===== src/rtl/video_mode_sched_if.sv =====
// video_mode_sched_if: host mode-change handshake (four-phase level).
// master drives req/mode and reads ack; slave is the scheduler side.
interface video_mode_sched_if;
  logic       host_req;
  logic [7:0] host_mode;
  logic       host_ack;

  modport master (
    output host_req,
    output host_mode,
    input  host_ack
  );

  modport slave (
    input  host_req,
    input  host_mode,
    output host_ack
  );
endinterface


===== src/rtl/video_mode_sched.sv =====
// video_mode_sched: commits the 8-bit image_mode word only at vsync fall.
// Ports: clock/reset_n, vs_i, host handshake (if), auto_* alternation
//   controls, image_mode_o/mode_update_o/commit_src_o/busy_o/frame_cnt_o.
// Optional auto alternation: define VIDEO_MODE_SCHED_AUTO_EN.
module video_mode_sched #(
  parameter logic [7:0] RESET_MODE = 8'h00,
  parameter int         CNT_W      = 16
) (
  input  logic             clock,
  input  logic             reset_n,
  input  logic             vs_i,
  video_mode_sched_if.slave host,
  input  logic             auto_en_i,
  input  logic [7:0]       auto_period_i,
  input  logic [7:0]       auto_mode_a_i,
  input  logic [7:0]       auto_mode_b_i,
  output logic [7:0]       image_mode_o,
  output logic             mode_update_o,
  output logic             commit_src_o,
  output logic             busy_o,
  output logic [CNT_W-1:0] frame_cnt_o
);

  typedef enum logic [1:0] {
    IDLE, HOST_PEND, AUTO_PEND, HOST_ACK
  } state_e;

  state_e           state_q, state_d;
  logic             vs_d0_q;
  logic             vs_fall;
  logic [7:0]       pend_mode_q, pend_mode_d;
  logic [7:0]       image_mode_q, image_mode_d;
  logic             mode_update_q, mode_update_d;
  logic             commit_src_q, commit_src_d;
  logic             host_ack_q, host_ack_d;
  logic             busy_q, busy_d;
  logic [CNT_W-1:0] frame_cnt_q, frame_cnt_d;
  logic             auto_go;
  logic [7:0]       auto_val;

  assign vs_fall = vs_d0_q & ~vs_i;

`ifdef VIDEO_MODE_SCHED_AUTO_EN
  logic [7:0] auto_cnt_q, auto_cnt_d;
  logic [7:0] auto_per;
  logic       auto_pend_q, auto_pend_d;
  logic       alt_sel_q, alt_sel_d;
  logic       auto_commit;

  assign auto_commit = (state_q == AUTO_PEND) & vs_fall;
  assign auto_go     = auto_pend_q;
  assign auto_val    = alt_sel_q ? auto_mode_b_i
                                 : auto_mode_a_i;
  assign auto_per    = (auto_period_i == 8'd0) ? 8'd1
                                               : auto_period_i;

  // The committing edge restarts the count and is itself the first
  // frame of the new period, so period N yields a commit every N frames.
  always_comb begin
    auto_cnt_d  = auto_cnt_q;
    auto_pend_d = auto_pend_q;
    alt_sel_d   = alt_sel_q ^ auto_commit;
    if (auto_commit) begin
      auto_cnt_d  = 8'd0;
      auto_pend_d = 1'b0;
    end
    if (!auto_en_i) begin
      auto_cnt_d  = 8'd0;
      auto_pend_d = 1'b0;
    end else if (vs_fall && !auto_pend_d) begin
      if ({1'b0, auto_cnt_d} + 9'd1 >= {1'b0, auto_per})
        auto_pend_d = 1'b1;
      else
        auto_cnt_d = auto_cnt_d + 8'd1;
    end
  end

  always_ff @(posedge clock or negedge reset_n) begin
    if (!reset_n) begin
      auto_cnt_q  <= 8'd0;
      auto_pend_q <= 1'b0;
      alt_sel_q   <= 1'b0;
    end else begin
      auto_cnt_q  <= auto_cnt_d;
      auto_pend_q <= auto_pend_d;
      alt_sel_q   <= alt_sel_d;
    end
  end
`else
  logic unused_auto;
  assign unused_auto = ^{auto_en_i, auto_period_i,
                         auto_mode_a_i, auto_mode_b_i};
  assign auto_go     = 1'b0;
  assign auto_val    = 8'h00;
`endif

  always_ff @(posedge clock or negedge reset_n) begin
    if (!reset_n) state_q <= IDLE;
    else          state_q <= state_d;
  end

  always_comb begin
    state_d = state_q;
    case (state_q)
      IDLE: begin
        if (host.host_req) state_d = HOST_PEND;
        else if (auto_go)  state_d = AUTO_PEND;
      end
      HOST_PEND: if (vs_fall)         state_d = HOST_ACK;
      AUTO_PEND: if (vs_fall)         state_d = IDLE;
      HOST_ACK:  if (!host.host_req)  state_d = IDLE;
      default:                        state_d = IDLE;
    endcase
  end

  always_comb begin
    pend_mode_d   = pend_mode_q;
    image_mode_d  = image_mode_q;
    mode_update_d = 1'b0;
    commit_src_d  = commit_src_q;
    host_ack_d    = host_ack_q;
    frame_cnt_d   = frame_cnt_q + {{(CNT_W-1){1'b0}}, vs_fall};
    busy_d        = (state_d != IDLE);
    case (state_q)
      IDLE: begin
        if (host.host_req) pend_mode_d = host.host_mode;
        else if (auto_go)  pend_mode_d = auto_val;
      end
      HOST_PEND: begin
        if (vs_fall) begin
          image_mode_d  = pend_mode_q;
          mode_update_d = 1'b1;
          commit_src_d  = 1'b0;
          host_ack_d    = 1'b1;
        end
      end
      AUTO_PEND: begin
        if (vs_fall) begin
          image_mode_d  = pend_mode_q;
          mode_update_d = 1'b1;
          commit_src_d  = 1'b1;
        end
      end
      HOST_ACK: if (!host.host_req) host_ack_d = 1'b0;
      default: ;
    endcase
  end

  always_ff @(posedge clock or negedge reset_n) begin
    if (!reset_n) begin
      vs_d0_q       <= 1'b0;
      pend_mode_q   <= 8'h00;
      image_mode_q  <= RESET_MODE;
      mode_update_q <= 1'b0;
      commit_src_q  <= 1'b0;
      host_ack_q    <= 1'b0;
      busy_q        <= 1'b0;
      frame_cnt_q   <= '0;
    end else begin
      vs_d0_q       <= vs_i;
      pend_mode_q   <= pend_mode_d;
      image_mode_q  <= image_mode_d;
      mode_update_q <= mode_update_d;
      commit_src_q  <= commit_src_d;
      host_ack_q    <= host_ack_d;
      busy_q        <= busy_d;
      frame_cnt_q   <= frame_cnt_d;
    end
  end

  assign image_mode_o  = image_mode_q;
  assign mode_update_o = mode_update_q;
`ifdef VIDEO_MODE_SCHED_AUTO_EN
  assign commit_src_o  = commit_src_q;
`else
  logic unused_src;
  assign unused_src    = commit_src_q;
  assign commit_src_o  = 1'b0;
`endif
  assign busy_o        = busy_q;
  assign frame_cnt_o   = frame_cnt_q;
  assign host.host_ack = host_ack_q;

endmodule

===== src/flat_wrapper.sv =====
// flat-port wrapper written by rule: the top's interface ports become plain ports
module video_mode_sched_flat 
#(
  parameter logic [7:0] RESET_MODE = 8'h00,
  parameter int         CNT_W      = 16
)
  (clock, reset_n, vs_i, auto_en_i, auto_period_i, auto_mode_a_i, auto_mode_b_i, image_mode_o, mode_update_o, commit_src_o, busy_o, frame_cnt_o, host_host_req, host_host_mode, host_host_ack);
  video_mode_sched_if host_i ();
  input  logic clock;
  input  logic reset_n;
  input  logic vs_i;
  input  logic auto_en_i;
  input  logic [7:0] auto_period_i;
  input  logic [7:0] auto_mode_a_i;
  input  logic [7:0] auto_mode_b_i;
  output logic [7:0] image_mode_o;
  output logic mode_update_o;
  output logic commit_src_o;
  output logic busy_o;
  output logic [CNT_W-1:0] frame_cnt_o;
  input wire logic [$bits(host_i.host_req)-1:0] host_host_req;
  input wire logic [$bits(host_i.host_mode)-1:0] host_host_mode;
  output wire logic [$bits(host_i.host_ack)-1:0] host_host_ack;
  assign host_i.host_req = host_host_req;
  assign host_i.host_mode = host_host_mode;
  assign host_host_ack = host_i.host_ack;
  video_mode_sched #(.RESET_MODE(RESET_MODE), .CNT_W(CNT_W)) u_core (.clock(clock), .reset_n(reset_n), .vs_i(vs_i), .host(host_i), .auto_en_i(auto_en_i), .auto_period_i(auto_period_i), .auto_mode_a_i(auto_mode_a_i), .auto_mode_b_i(auto_mode_b_i), .image_mode_o(image_mode_o), .mode_update_o(mode_update_o), .commit_src_o(commit_src_o), .busy_o(busy_o), .frame_cnt_o(frame_cnt_o));
endmodule

===== config.mk =====
export PLATFORM = ihp-sg13g2
export DESIGN_NAME = video_mode_sched_flat
export DESIGN_NICKNAME = d
export VERILOG_FILES = /design/src/rtl/video_mode_sched_if.sv /design/src/rtl/video_mode_sched.sv /design/src/flat_wrapper.sv
export SDC_FILE = /design/constraint.sdc
export NUM_CORES = 1
export LEC_CHECK = 0
export CAP_MARGIN = 25
export CORE_MARGIN = 20
export CORE_UTILIZATION = 45
export DETAILED_ROUTE_END_ITERATION = 10
export DONT_BUFFER_PORTS = 1
export PLACE_DENSITY_LB_ADDON = 0.1
export RECOVER_POWER = 50
export SYNTH_ARGS = -nofsm -noshare
export SYNTH_HDL_FRONTEND = slang
export SYNTH_SLANG_ARGS = --single-unit

===== constraint.sdc =====
create_clock -name clock -period 3.1 [get_ports clock]
set_input_delay 0.155 -clock clock [delete_from_list [all_inputs] [get_ports clock]]
set_output_delay 0.155 -clock clock [all_outputs]
set_load 0.005 [all_outputs]

## Word-level counts from Yosys, hierarchy flattened

Cells that the tools add are included.

- Bits in registers: 38

- Reductions and logical operators: 7
- Add/sub/neg operators: 1
- Bitwise operators: 2
- Mux-type cells: 11
- Eq/ne operators: 5

Operators with widths:

| operator | count |
|---|---|
| $add 16x1->16 | 1 |
| $mux 2 | 4 |
| $mux 8 | 1 |
| $pmux 2 s4 | 1 |
| $eq 2x2->1 const B | 2 |
| $mux 1 | 4 |
| $reduce_and 2->1 | 2 |
| $reduce_bool 2->1 | 2 |
| $reduce_and 3->1 | 1 |
| $eq 2x1->1 const B | 1 |
| $logic_not 2->1 | 1 |
| $ne 2x1->1 const B | 1 |
| $ne 2x2->1 const B | 1 |
| $pmux 1 s2 | 1 |
| $reduce_or 2->1 | 1 |
| $and 1x1->1 | 1 |
| $not 1->1 | 1 |

## Logic depth before layout (Yosys ltp)

Gate-level depths: netlist of the first run.

- Depth after elaboration: 5
- Mapped depth: 4
- Mapped depth without buffers: 4

## Worst setup path after synthesis of the first run

OpenSTA, ideal clock, no wires.

- Path kind: register to register
- Start point: register u_core.frame_cnt_q[0], in the netlist u_core.frame_cnt_o[0]
- End point: register u_core.frame_cnt_q[11], in the netlist u_core.frame_cnt_o[11]
- Period minus slack after synthesis: 1.041 ns
- Library setup time: 0.123 ns
- Stages on the path, launching flop included: 5
- Required time: 2.977 ns
- Arrival: 0.918 ns
- Path slack: 2.059 ns
- Path through: dfrbpq_1 -> nand3b_1 -> nor4_2 -> nand4_1 -> xnor2_1

- Word-level cells in the longest chain between the ends: 1

RTL lines:

| item | line | source |
|---|---|---|
| from (decl) | video_mode_sched.sv:37 | `logic [CNT_W-1:0] frame_cnt_q, frame_cnt_d;` |
| from (signal assigned) | video_mode_sched.sv:167 | `frame_cnt_q <= frame_cnt_d;` |
| $add 16x1->16 | video_mode_sched.sv:122 | `frame_cnt_d = frame_cnt_q + {{(CNT_W-1){1'b0}}, vs_fall};` |
| net u_core.frame_cnt_d[11] | video_mode_sched.sv:37 |  |

The timed path passes the listed nets, and every way through them passes these cells.
A chain may end at the register's enable or synchronous reset.

## Worst setup path after layout of the first run

Ends and elaborated chain as after synthesis.

==> results of run 1 <==
==> synth_stat cells (3+ instances only) <==
library cell  count  area, um2
mux2_1           16        290
dfrbpq_1         38       1860
inv_1             4       21.8
xor2_1            4       58.1
nand2_1          11       79.8
nand3_1           6       54.4
xnor2_1          13        189
a21oi_1           4       36.3
nor3_1            3       27.2
o21ai_1           3       27.2
buf_1             3       21.8
==> area by class of cell <==
type	count	area [um2]	area share [%]
clock buffer	9	131	4.46
inverter	4	21.8	0.744
sequential	38	1860	63.6
clock inverter	2	10.9	0.372
multi-input combinational	70	871	29.8
tie	1	7.26	0.248
timing repair buffer	2	23.6	0.806
==> through the flow <==
stage	setup WS (ns)	total power, mW	utilization [%]	instances	area, um2
final	1.86	1.34	49.5	126	2930
after detailed placement	1.87	1.14	46.8	114	2770
after CTS	1.86	1.36	49.5	126	2930
after floorplan	2.06	1.09	-	116	2780
after global routing	1.73	1.40	49.5	126	2930
after global placement	1.90	1.13	46.8	114	2770
==> critical path, delay by kind of cell, from the launching register on <==
family / cells / cell delay (ns)
simple gates: 3 / 0.76
flops: 1 / 0.23
xor+xnor: 1 / 0.13
==> cells by family (layout without fill, tap and decap cells) <==
kind of cell | Yosys count | in the layout | synth area share [%]
compound gates | 7 | 7 | 2.28
other cells | 1 | 1 | 0.261
mux | 16 | 16 | 10.4
simple gates | 30 | 30 | 9.71
buf+inv | 7 | 17 | 1.56
xor+xnor | 17 | 17 | 8.87
flops | 38 | 38 | 66.9
==> final timing paths <==
path	endpoint	cells past startpoint	from
worst max register to register	u_core.frame_cnt_o[11]	4	u_core.frame_cnt_o[0]
max in group asynchronous	u_core.frame_cnt_o[5]	0	reset_n
worst min register to register	u_core.frame_cnt_o[15]	1	u_core.frame_cnt_o[15]
worst min-delay path	u_core.image_mode_o[7]	0	reset_n
worst max-delay path	u_core.frame_cnt_o[11]	4	u_core.frame_cnt_o[0]
min in group clock	u_core.pend_mode_q[5]	1	host_host_mode[5]
==> state kept, by name (all words and copies together), names as in the netlist <==
name / flops
u_core.image_mode_o: 8
u_core.busy_o: 1
u_core.host.host_ack: 1
u_core.frame_cnt_o: 16
u_core.vs_d0_q: 1
u_core.state_q: 2
u_core.mode_update_o: 1
u_core.pend_mode_q: 8
==> report_power, final <==
part           total, mW  switching, mW  internal [mW]
logic              0.156         0.0541          0.102
registers          0.971         0.0847          0.886
clock network      0.215          0.107          0.108
==> what timing repair did <==
item / 4_1_cts / 5_1_grt
hold buffers: 1 / 0
hold endpoints to repair: 1 / 0
setup buffers: 0 / 0
gates resized for setup: 0 / 0
==> metal layers <==
| metal | track usage [%] | wire length, um | vias to the layer above | part of all wire, % |
|---|---|---|---|---|
| Metal1 | - | - | 439 | - |
| Metal4 | 0.0342 | 11 | 0 | 0.27 |
| Metal3 | 7.04 | 1880 | 4 | 46 |
| Metal5 | 0 | 0 | - | 0 |
| Metal2 | 11.4 | 2200 | 385 | 54 |
==> flow_summary_export.csv, run 1 <==
group,metric,value,unit
outcome,status,"complete, no violations",
pwr,pwr_density_cell,459,mW/mm2
grt,grt_pass1_wl,6.47,mm
pwr,ir_worst_vdd,2710,uV
timing,max_freq,808,MHz
final_layout,diodes,0,
min_path,hp-class,"in -> async",
grt,grt_max_degree,39,
synthesis,synth_area,0.00278,mm2
setup_path,crit_chain,"nand3b_1, nor4_2, nand4_1, xnor2_1",
drt,drc,0,
synthesis,synth_flop_cell,"dfrbpq_1",
timing,relSlewSlack,88.3,%
setup_path,cp.arrival,1.34,ns
floorplan,dieWidth,119,um
setup_path,cpPeakStageDelay,0.33,ns
pwr,leakage,203,nW
synthesis,syn-num-nets,153,
grt,grt_overflow,0,
timing,rsz0062_at_grt,"false",
final_layout,fillCellCount,327,
drt,antenna_left,0,
synthesis,postSynthCellCount,116,
drt,viasPerCell,6.57,
synthesis,ys.warnings.count,1,
clock_network,cts.sinks,38,
floorplan,die_area,0.0141,mm2
floorplan,rows,20,
timing,finClkSkew,0.00359,ns
final_layout,area_growth,5.15,%
clock_network,clk_latency,0.22,ns
clock_network,numCtsBuffers,9,
clock_network,cts-htree-levels,3,
setup_path,r2r_setup_slack,1.86,ns
synthesis,syn_area_per_cell,24.0,um2
timing,finalMaxSlewViolations,0,
timing,setup_viol,0,
setup_path,start_kind,"flop",
setup_path,slowest_stage,"nor4_2",
timing,worst_pin_slew,0.295,ns
final_layout,drive_gt1_share,7.94,%
floorplan,core,0.00591,mm2
drt,vias,828,
drt,wl_per_cell,32.5,um
timing,post-route-period-util,39.9,%
placement,port_buffers,0,
floorplan,ios,65,
drt,routed_wl,4.10,mm
drt,firstDrtPassIters,3,
grt,track_usage,4.48,%
synthesis,yosysUniqueCellTypes,19,
timing,setup_tns,0,ns
placement,place.gp.congestion,0.518,
final_layout,layout.nets,163,
clock_network,cts_root_buffer,"buf_4",
setup_path,path_max_fanout,6,
floorplan,taps,0,
timing,hold-worst-slack,0.0259,ns
clock_network,cts_tree,"done",
clock_network,cts.reportedPaths.clkPinSlew,0.04,ns
floorplan,die_height,119,um
timing,drv_fanout,0,
clock_network,clk_path_buf_depth,2,
setup_path,required,3.20,ns
timing,hold_violations,0,
grt,antenna_found_initial,0,
final_layout,final_cell_mix,"38 x dfrbpq_1, 16 x mux2_1, 13 x xnor2_1",
timing,post-route-min-period,1.24,ns
synthesis,ys_ff_latch,38,
grt,grt_pass1_vias,917,
synthesis,ys_seq_area_share,66.9,%
placement,hpwlAfterDp,2.99,mm
setup_path,crit_type,"reg -> reg",
floorplan,start_util,47.1,%
setup_path,crit_path_end_kind,"flop",
run,drv_cap,0,
final_layout,final_common_cell,"dfrbpq_1",
drt,drtIter0Drc,49,
(Power assumes the default switching activity.)
==> inputs of run 2 (changes only) <==
- clock period: 3.1 -> 1 ns (I/O delays scaled with it)
==> run 2 against run 1 <==
Net effect: the flow now finishes with violations (fanout limit); global-route usage up 0.18 points; final area up 13%; setup slack worse by 1.8 ns; die area unchanged; clock skew about the same; sequential power rose to 3.0 times the previous value; via count up 8.5%; cell count up 28%; first-iteration DRC count down 27%; non-clock buffer count up 35; routed wire length up 5.5%.
==> flow_summary_export.csv, run 2 (synthesis results as in run 1) <==
group,metric,value,unit
outcome,status,"finished with violations",
outcome,violations,"fanout limit",
setup_path,cpPeakStageDelay,0.18,ns
setup_path,required,1.10,ns
run,drv_cap,0,
placement,hpwlAfterDp,3.13,mm
floorplan,die_height,119,um
min_path,hp-start,"vs_i",
setup_path,crit_type,"reg -> reg",
grt,grt_pass1_wl,6.80,mm
floorplan,start_util,47.1,%
final_layout,area_growth,18.8,%
final_layout,drive_gt1_share,9.32,%
placement,place.gp.congestion,0.505,
grt,grt_max_degree,39,
setup_path,path_max_fanout,5,
clock_network,clk_latency,0.22,ns
placement,port_buffers,0,
setup_path,start_kind,"flop",
setup_path,cp.arrival,1.05,ns
floorplan,rows,20,
timing,post-route-period-util,94.6,%
final_layout,largest_reg_flops,16,
clock_network,cts.sinks,38,
pwr,ir_worst_vdd,11300,uV
clock_network,cts_tree,"done",
pwr,pwr_density_cell,1300,mW/mm2
drt,drc,0,
drt,routed_wl,4.32,mm
setup_path,reg2reg_from,"u_core.vs_d0_q",
drt,drtIter0Drc,36,
timing,post-route-min-period,0.946,ns
floorplan,core,0.00591,mm2
timing,worst_pin_slew,0.510,ns
final_layout,fin_cells,161,
timing,drv_fanout,1,
timing,finalMaxSlewViolations,0,
setup_path,slowest_stage,"dfrbpq_1",
floorplan,dieWidth,119,um
final_layout,layout.nets,198,
floorplan,ios,65,
final_layout,final_area,0.00331,mm2
timing,hold_violations,0,
timing,max_freq,1060,MHz
floorplan,taps,0,
clock_network,cts.reportedPaths.clkPinSlew,0.04,ns
grt,grt_overflow,0,
clock_network,cts-htree-levels,3,
drt,firstDrtPassIters,4,
drt,wl_per_cell,26.9,um
grt,grt_pass1_vias,1001,
final_layout,final_cell_mix,"38 x dfrbpq_1, 22 x buf_1, 16 x mux2_1",
drt,vias,898,
setup_path,crit_chain,"nand3b_1, buf_4, nor4_2, buf_2, buf_1, nand2_1, xnor2_1",
timing,setup_slack,0.0544,ns
drt,antenna_left,0,
clock_network,clk_path_buf_depth,2,
drt,viasPerCell,5.58,
clock_network,cts_root_buffer,"buf_4",
grt,antenna_found_initial,0,
clock_network,numCtsBuffers,9,
min_path,holdPathStages,2,
setup_path,r2r_cells,7,
timing,finClkSkew,0.00339,ns
final_layout,utilization,55.9,%
final_layout,final_common_cell,"dfrbpq_1",
min_path,hp-class,"in -> reg",
timing,relSlewSlack,79.7,%
grt,track_usage,4.66,%
placement,dp_slack,0.00216,ns
timing,setup_viol,0,
floorplan,die_area,0.0141,mm2
placement,dpl.cell_count,134,
placement,post_dp_cell_area,0.00294,mm2
setup_path,crit_path_end_kind,"flop",
pwr,leakage,184,nW
final_layout,diodes,0,
setup_path,crit_start,"u_core.vs_d0_q",
run 2: cell count changes in the layout (fill, tap and decap cells not counted), sizes merged:
| cell | change |
|---|---|
| dlygate4sd3 | +10 |
| buf | +25 |
run 2: metrics by stage:
step | power [mW] | setup TNS, ns | hold slack, ns
final | 4.28 | 0 | 0.0139
after global routing | 4.49 | -0.0238 | 0.0144
after CTS | 4.31 | 0 | -0.0716
after detailed placement | 3.62 | 0 | 0.0833
after global placement | 3.59 | 0 | 0.0835
after floorplan | 3.37 | 0 | 0.0822
run 2: critical path: cells and delay by family, from the launching register on:
| family | cells | cell delay (ns) |
|---|---|---|
| buffers and inverters | 3 | 0.32 |
| AND/OR/NAND/NOR | 3 | 0.23 |
| flip-flops | 1 | 0.18 |
| XOR/XNOR | 1 | 0.09 |
run 2: final cells by class:
class	instances	area [um2]
Timing Repair Buffer	37	396
Clock buffer	9	131
Multi-Input combinational cell	70	878
Tie cell	1	7.26
Clock inverter	2	10.9
Sequential cell	38	1860
Fill cell	308	2610
Inverter	4	21.8
run 2: worst paths after layout:
path                       slack (ns)                      to
max in group asynchronous        0.12    u_core.mode_update_o
min reg2reg                      0.30  u_core.frame_cnt_o[15]
max reg2reg                      0.05   u_core.frame_cnt_o[9]
min                              0.01   u_core.frame_cnt_o[0]
max                              0.05   u_core.frame_cnt_o[9]
min in group asynchronous        0.85           u_core.busy_o
run 2: power by group:
group	internal (mW)	switching, mW	total [mW]
clock	0.335	0.328	0.664
sequential	2.74	0.198	2.94
combinational	0.404	0.274	0.678
run 2: layer usage:
| metal | up-vias | GRT usage (%) | routed length, um | part of all wire (%) |
|---|---|---|---|---|
| Metal1 | 510 | - | - | - |
| Metal3 | 0 | 7.42 | 1940 | 45 |
| Metal2 | 388 | 11.8 | 2380 | 55 |
| Metal5 | - | 0 | 0 | 0 |
| Metal4 | 0 | 0 | 0 | 0 |
run 2: repair_timing:
| action | CTS | global route |
|---|---|---|
| setup endpoints to repair | 1 | 6 |
| hold buffers | 10 | 2 |
| setup buffers | 1 | 3 |
| pin swaps | 1 | 7 |
| hold endpoints to repair | 51 | 38 |
| resized for setup | 0 | 1 |
==> inputs of run 3 (changes only) <==
- PLACE_DENSITY: not set -> 0.64
- PLACE_DENSITY_LB_ADDON: 0.1 -> not set
- clock period: 1 -> 0.8 ns (I/O delays scaled with it)
==> run 3 against run 2 <==
Net effect: the flow finishes with violations (hold timing, setup timing); setup slack lost 0.21 ns; total power up 31%; clock power up 39%; combinational power rose by 44%; first-iteration DRC count up 11%; critical path type unchanged; largest power group unchanged.
==> flow_summary_export.csv, run 3 (synthesis results as in run 1) <==
group,metric,value,unit
outcome,status,"finished with violations",
outcome,violations,"hold timing, setup timing",
final_layout,area_growth,27.1,%
timing,setup_slack,-0.158,ns
timing,drv_fanout,0,
final_layout,final_cell_mix,"39 x buf_1, 37 x dfrbpq_1, 16 x mux2_1",
timing,post-route-period-util,120,%
grt,use_metal2,13.7,%
final_layout,largest_reg_flops,16,
setup_path,crit_chain,"nand3b_1, buf_1, nor3_2, buf_2, nand3_1, xnor2_1",
timing,relSlewSlack,92.4,%
drt,wl_per_cell,27.1,um
placement,port_buffers,0,
clock_network,clk_path_buf_depth,2,
floorplan,die_height,119,um
min_path,hp-class,"in -> async",
pwr,power,5.60,mW
grt,track_usage,4.95,%
grt,grt.metal4_usage,0,%
setup_path,r2r_setup_slack,-0.16,ns
pwr,leakage,170,nW
pwr,combPwrFrac,17.4,%
grt,gr-max-usage-layer,"Metal2",
drt,route.metal3.wl,1.96,mm
final_layout,layout.nets,214,
pwr,power.switching,1.10,mW
drt,drc,0,
grt,grt_overflow,0,
setup_path,required,0.91,ns
drt,vias,1018,
grt,antenna_found_initial,0,
placement,place.gp.congestion,0.503,
drt,metal2Wirelength,2.95,mm
drt,drtIter0Drc,40,
final_layout,drive_gt1_share,18.7,%
timing,hold_violations,38,
pwr,ir_worst_vdd,13100,uV
placement,hpwlAfterDp,3.32,mm
clock_network,cts_tree,"done",
clock_network,numCtsBuffers,9,
floorplan,rows,20,
setup_path,start_kind,"flop",
timing,worst_pin_slew,0.190,ns
run,drv_cap,0,
final_layout,final_common_cell,"buf_1",
timing,finClkSkew,0.00456,ns
grt,grt_pass1_vias,1043,
final_layout,diodes,0,
final_layout,multi_input_area,933,um2
setup_path,reg2reg_from,"u_core.vs_d0_q",
clock_network,cts_root_buffer,"buf_4",
setup_path,crit_path_end_kind,"flop",
final_layout,ff_latch_area,0.00186,mm2
pwr,p_clk_share,16.5,%
timing,rsz0062_at_grt,"true",
final_layout,utilization,59.8,%
floorplan,start_util,47.1,%
floorplan,die_area,0.0141,mm2
placement,dpl.cell_count,144,
floorplan,dieWidth,119,um
floorplan,core,0.00591,mm2
timing,max_freq,1040,MHz
pwr,swShare,19.6,%
drt,routed_wl,4.92,mm
floorplan,taps,0,
clock_network,cts.sinks,38,
final_layout,fin_cells,182,
timing,finalMaxSlewViolations,0,
drt,antenna_left,0,
setup_path,cp.arrival,1.07,ns
clock_network,cts.reportedPaths.clkPinSlew,0.04,ns
timing,post-route-min-period,0.958,ns
drt,wl_metal4,16,um
timing,setup_viol,25,
setup_path,slowest_stage,"dfrbpq_1",
final_layout,fillCellCount,310,
setup_path,cpPeakStageDelay,0.19,ns
grt,grt_pass1_wl,7.29,mm
setup_path,path_max_fanout,4,
grt,grt_util_metal3,7.04,%
floorplan,ios,65,
clock_network,postCtsHoldBufs,10,
pwr,pwr_density_cell,1580,mW/mm2
clock_network,clk_latency,0.23,ns
pwr,cellInternalPower,4.50,mW
grt,grt_max_degree,39,
drt,firstDrtPassIters,2,
setup_path,rr_endpoint,"u_core.frame_cnt_o[15]",
pwr,p_seq_share,66.1,%
setup_path,r2r_cells,6,
drt,viasPerCell,5.59,
setup_path,crit_type,"reg -> reg",
timing,hold-worst-slack,-0.0895,ns
clock_network,cts-htree-levels,3,
run 3: cell types whose count changed in the layout (fill, tap and decap cells not counted), moves of 2 or more:
cell / previous run / this run
a21oi_1: 4 / 2
a21oi_2: 0 / 2
buf_1: 22 / 39
buf_2: 2 / 6
buf_8: 1 / 3
nand2_1: 11 / 4
nand2_2: 0 / 7
nor2b_1: 2 / 0
nor2b_2: 0 / 2
run 3: timing repair:
item | in CTS | in global routing
setup buffers | 6 | 10
setup endpoints to repair | 24 | 34
pin swaps | 4 | 9
endpoints found under the hold margin | 52 | 38
resized for setup | 10 | 11
gates cloned | 0 | 0
run 3: power groups by stage:
stage | Sequential, mW | Combinational (mW) | Clock, mW
after floorplan | 3.69 | 0.548 | 0
after global placement | 3.71 | 0.826 | 0
after detailed placement | 3.73 | 0.852 | 0
after CTS | 3.70 | 0.919 | 0.952
after global routing | 3.75 | 1.05 | 1.03
final | 3.70 | 0.975 | 0.925
run 3: how the worst max path moves through the flow:
stage / startpoint / endpoint / slack (ns) / depth (start not counted)
4_1_cts: u_core.frame_cnt_o[0] / u_core.frame_cnt_o[11] / -0.14 / 5
3_5_place_dp: u_core.vs_d0_q / u_core.frame_cnt_o[11] / -0.13 / 5
5_1_grt: u_core.vs_d0_q / u_core.frame_cnt_o[11] / -0.23 / 5
2_1_floorplan: u_core.frame_cnt_o[0] / u_core.frame_cnt_o[11] / -0.16 / 4
3_3_place_gp: u_core.frame_cnt_o[5] / u_core.frame_cnt_o[11] / -0.10 / 5
6_report: u_core.vs_d0_q / u_core.frame_cnt_o[15] / -0.16 / 6
run 3: routing by layer:
| metal | up-vias | part of all wire, % |
|---|---|---|
| Metal1 | 553 | - |
| Metal2 | 461 | 60 |
| Metal3 | 4 | 40 |
| Metal4 | 0 | 0.32 |
| Metal5 | - | 0 |
run 3: cell type report:
type | instances | share of cell area, %
Clock buffer | 14 | 4.72
Timing Repair Buffer | 53 | 15.1
Sequential cell | 38 | 52.7
Inverter | 4 | 0.615
Tie cell | 1 | 0.205
Multi-Input combinational cell | 70 | 26.4
Clock inverter | 2 | 0.308
run 3: critical path: cells and delay by family (launching register included):
family	cells	cell delay, ns
and+or+nand+nor	3	0.33
xor gates and xnor gates	1	0.10
buffers and inverters	2	0.23
DFF	1	0.19
run 3: metrics by stage:
step | cell area, um2 | setup TNS [ns] | worst slack [ns]
5_1_grt | 3540 | -3.31 | -0.233
4_1_cts | 3430 | -0.990 | -0.136
3_5_place_dp | 3020 | -1.18 | -0.132
3_3_place_gp | 3020 | -0.805 | -0.100
6_report | 3540 | -1.77 | -0.158
2_1_floorplan | 2790 | -1.02 | -0.165
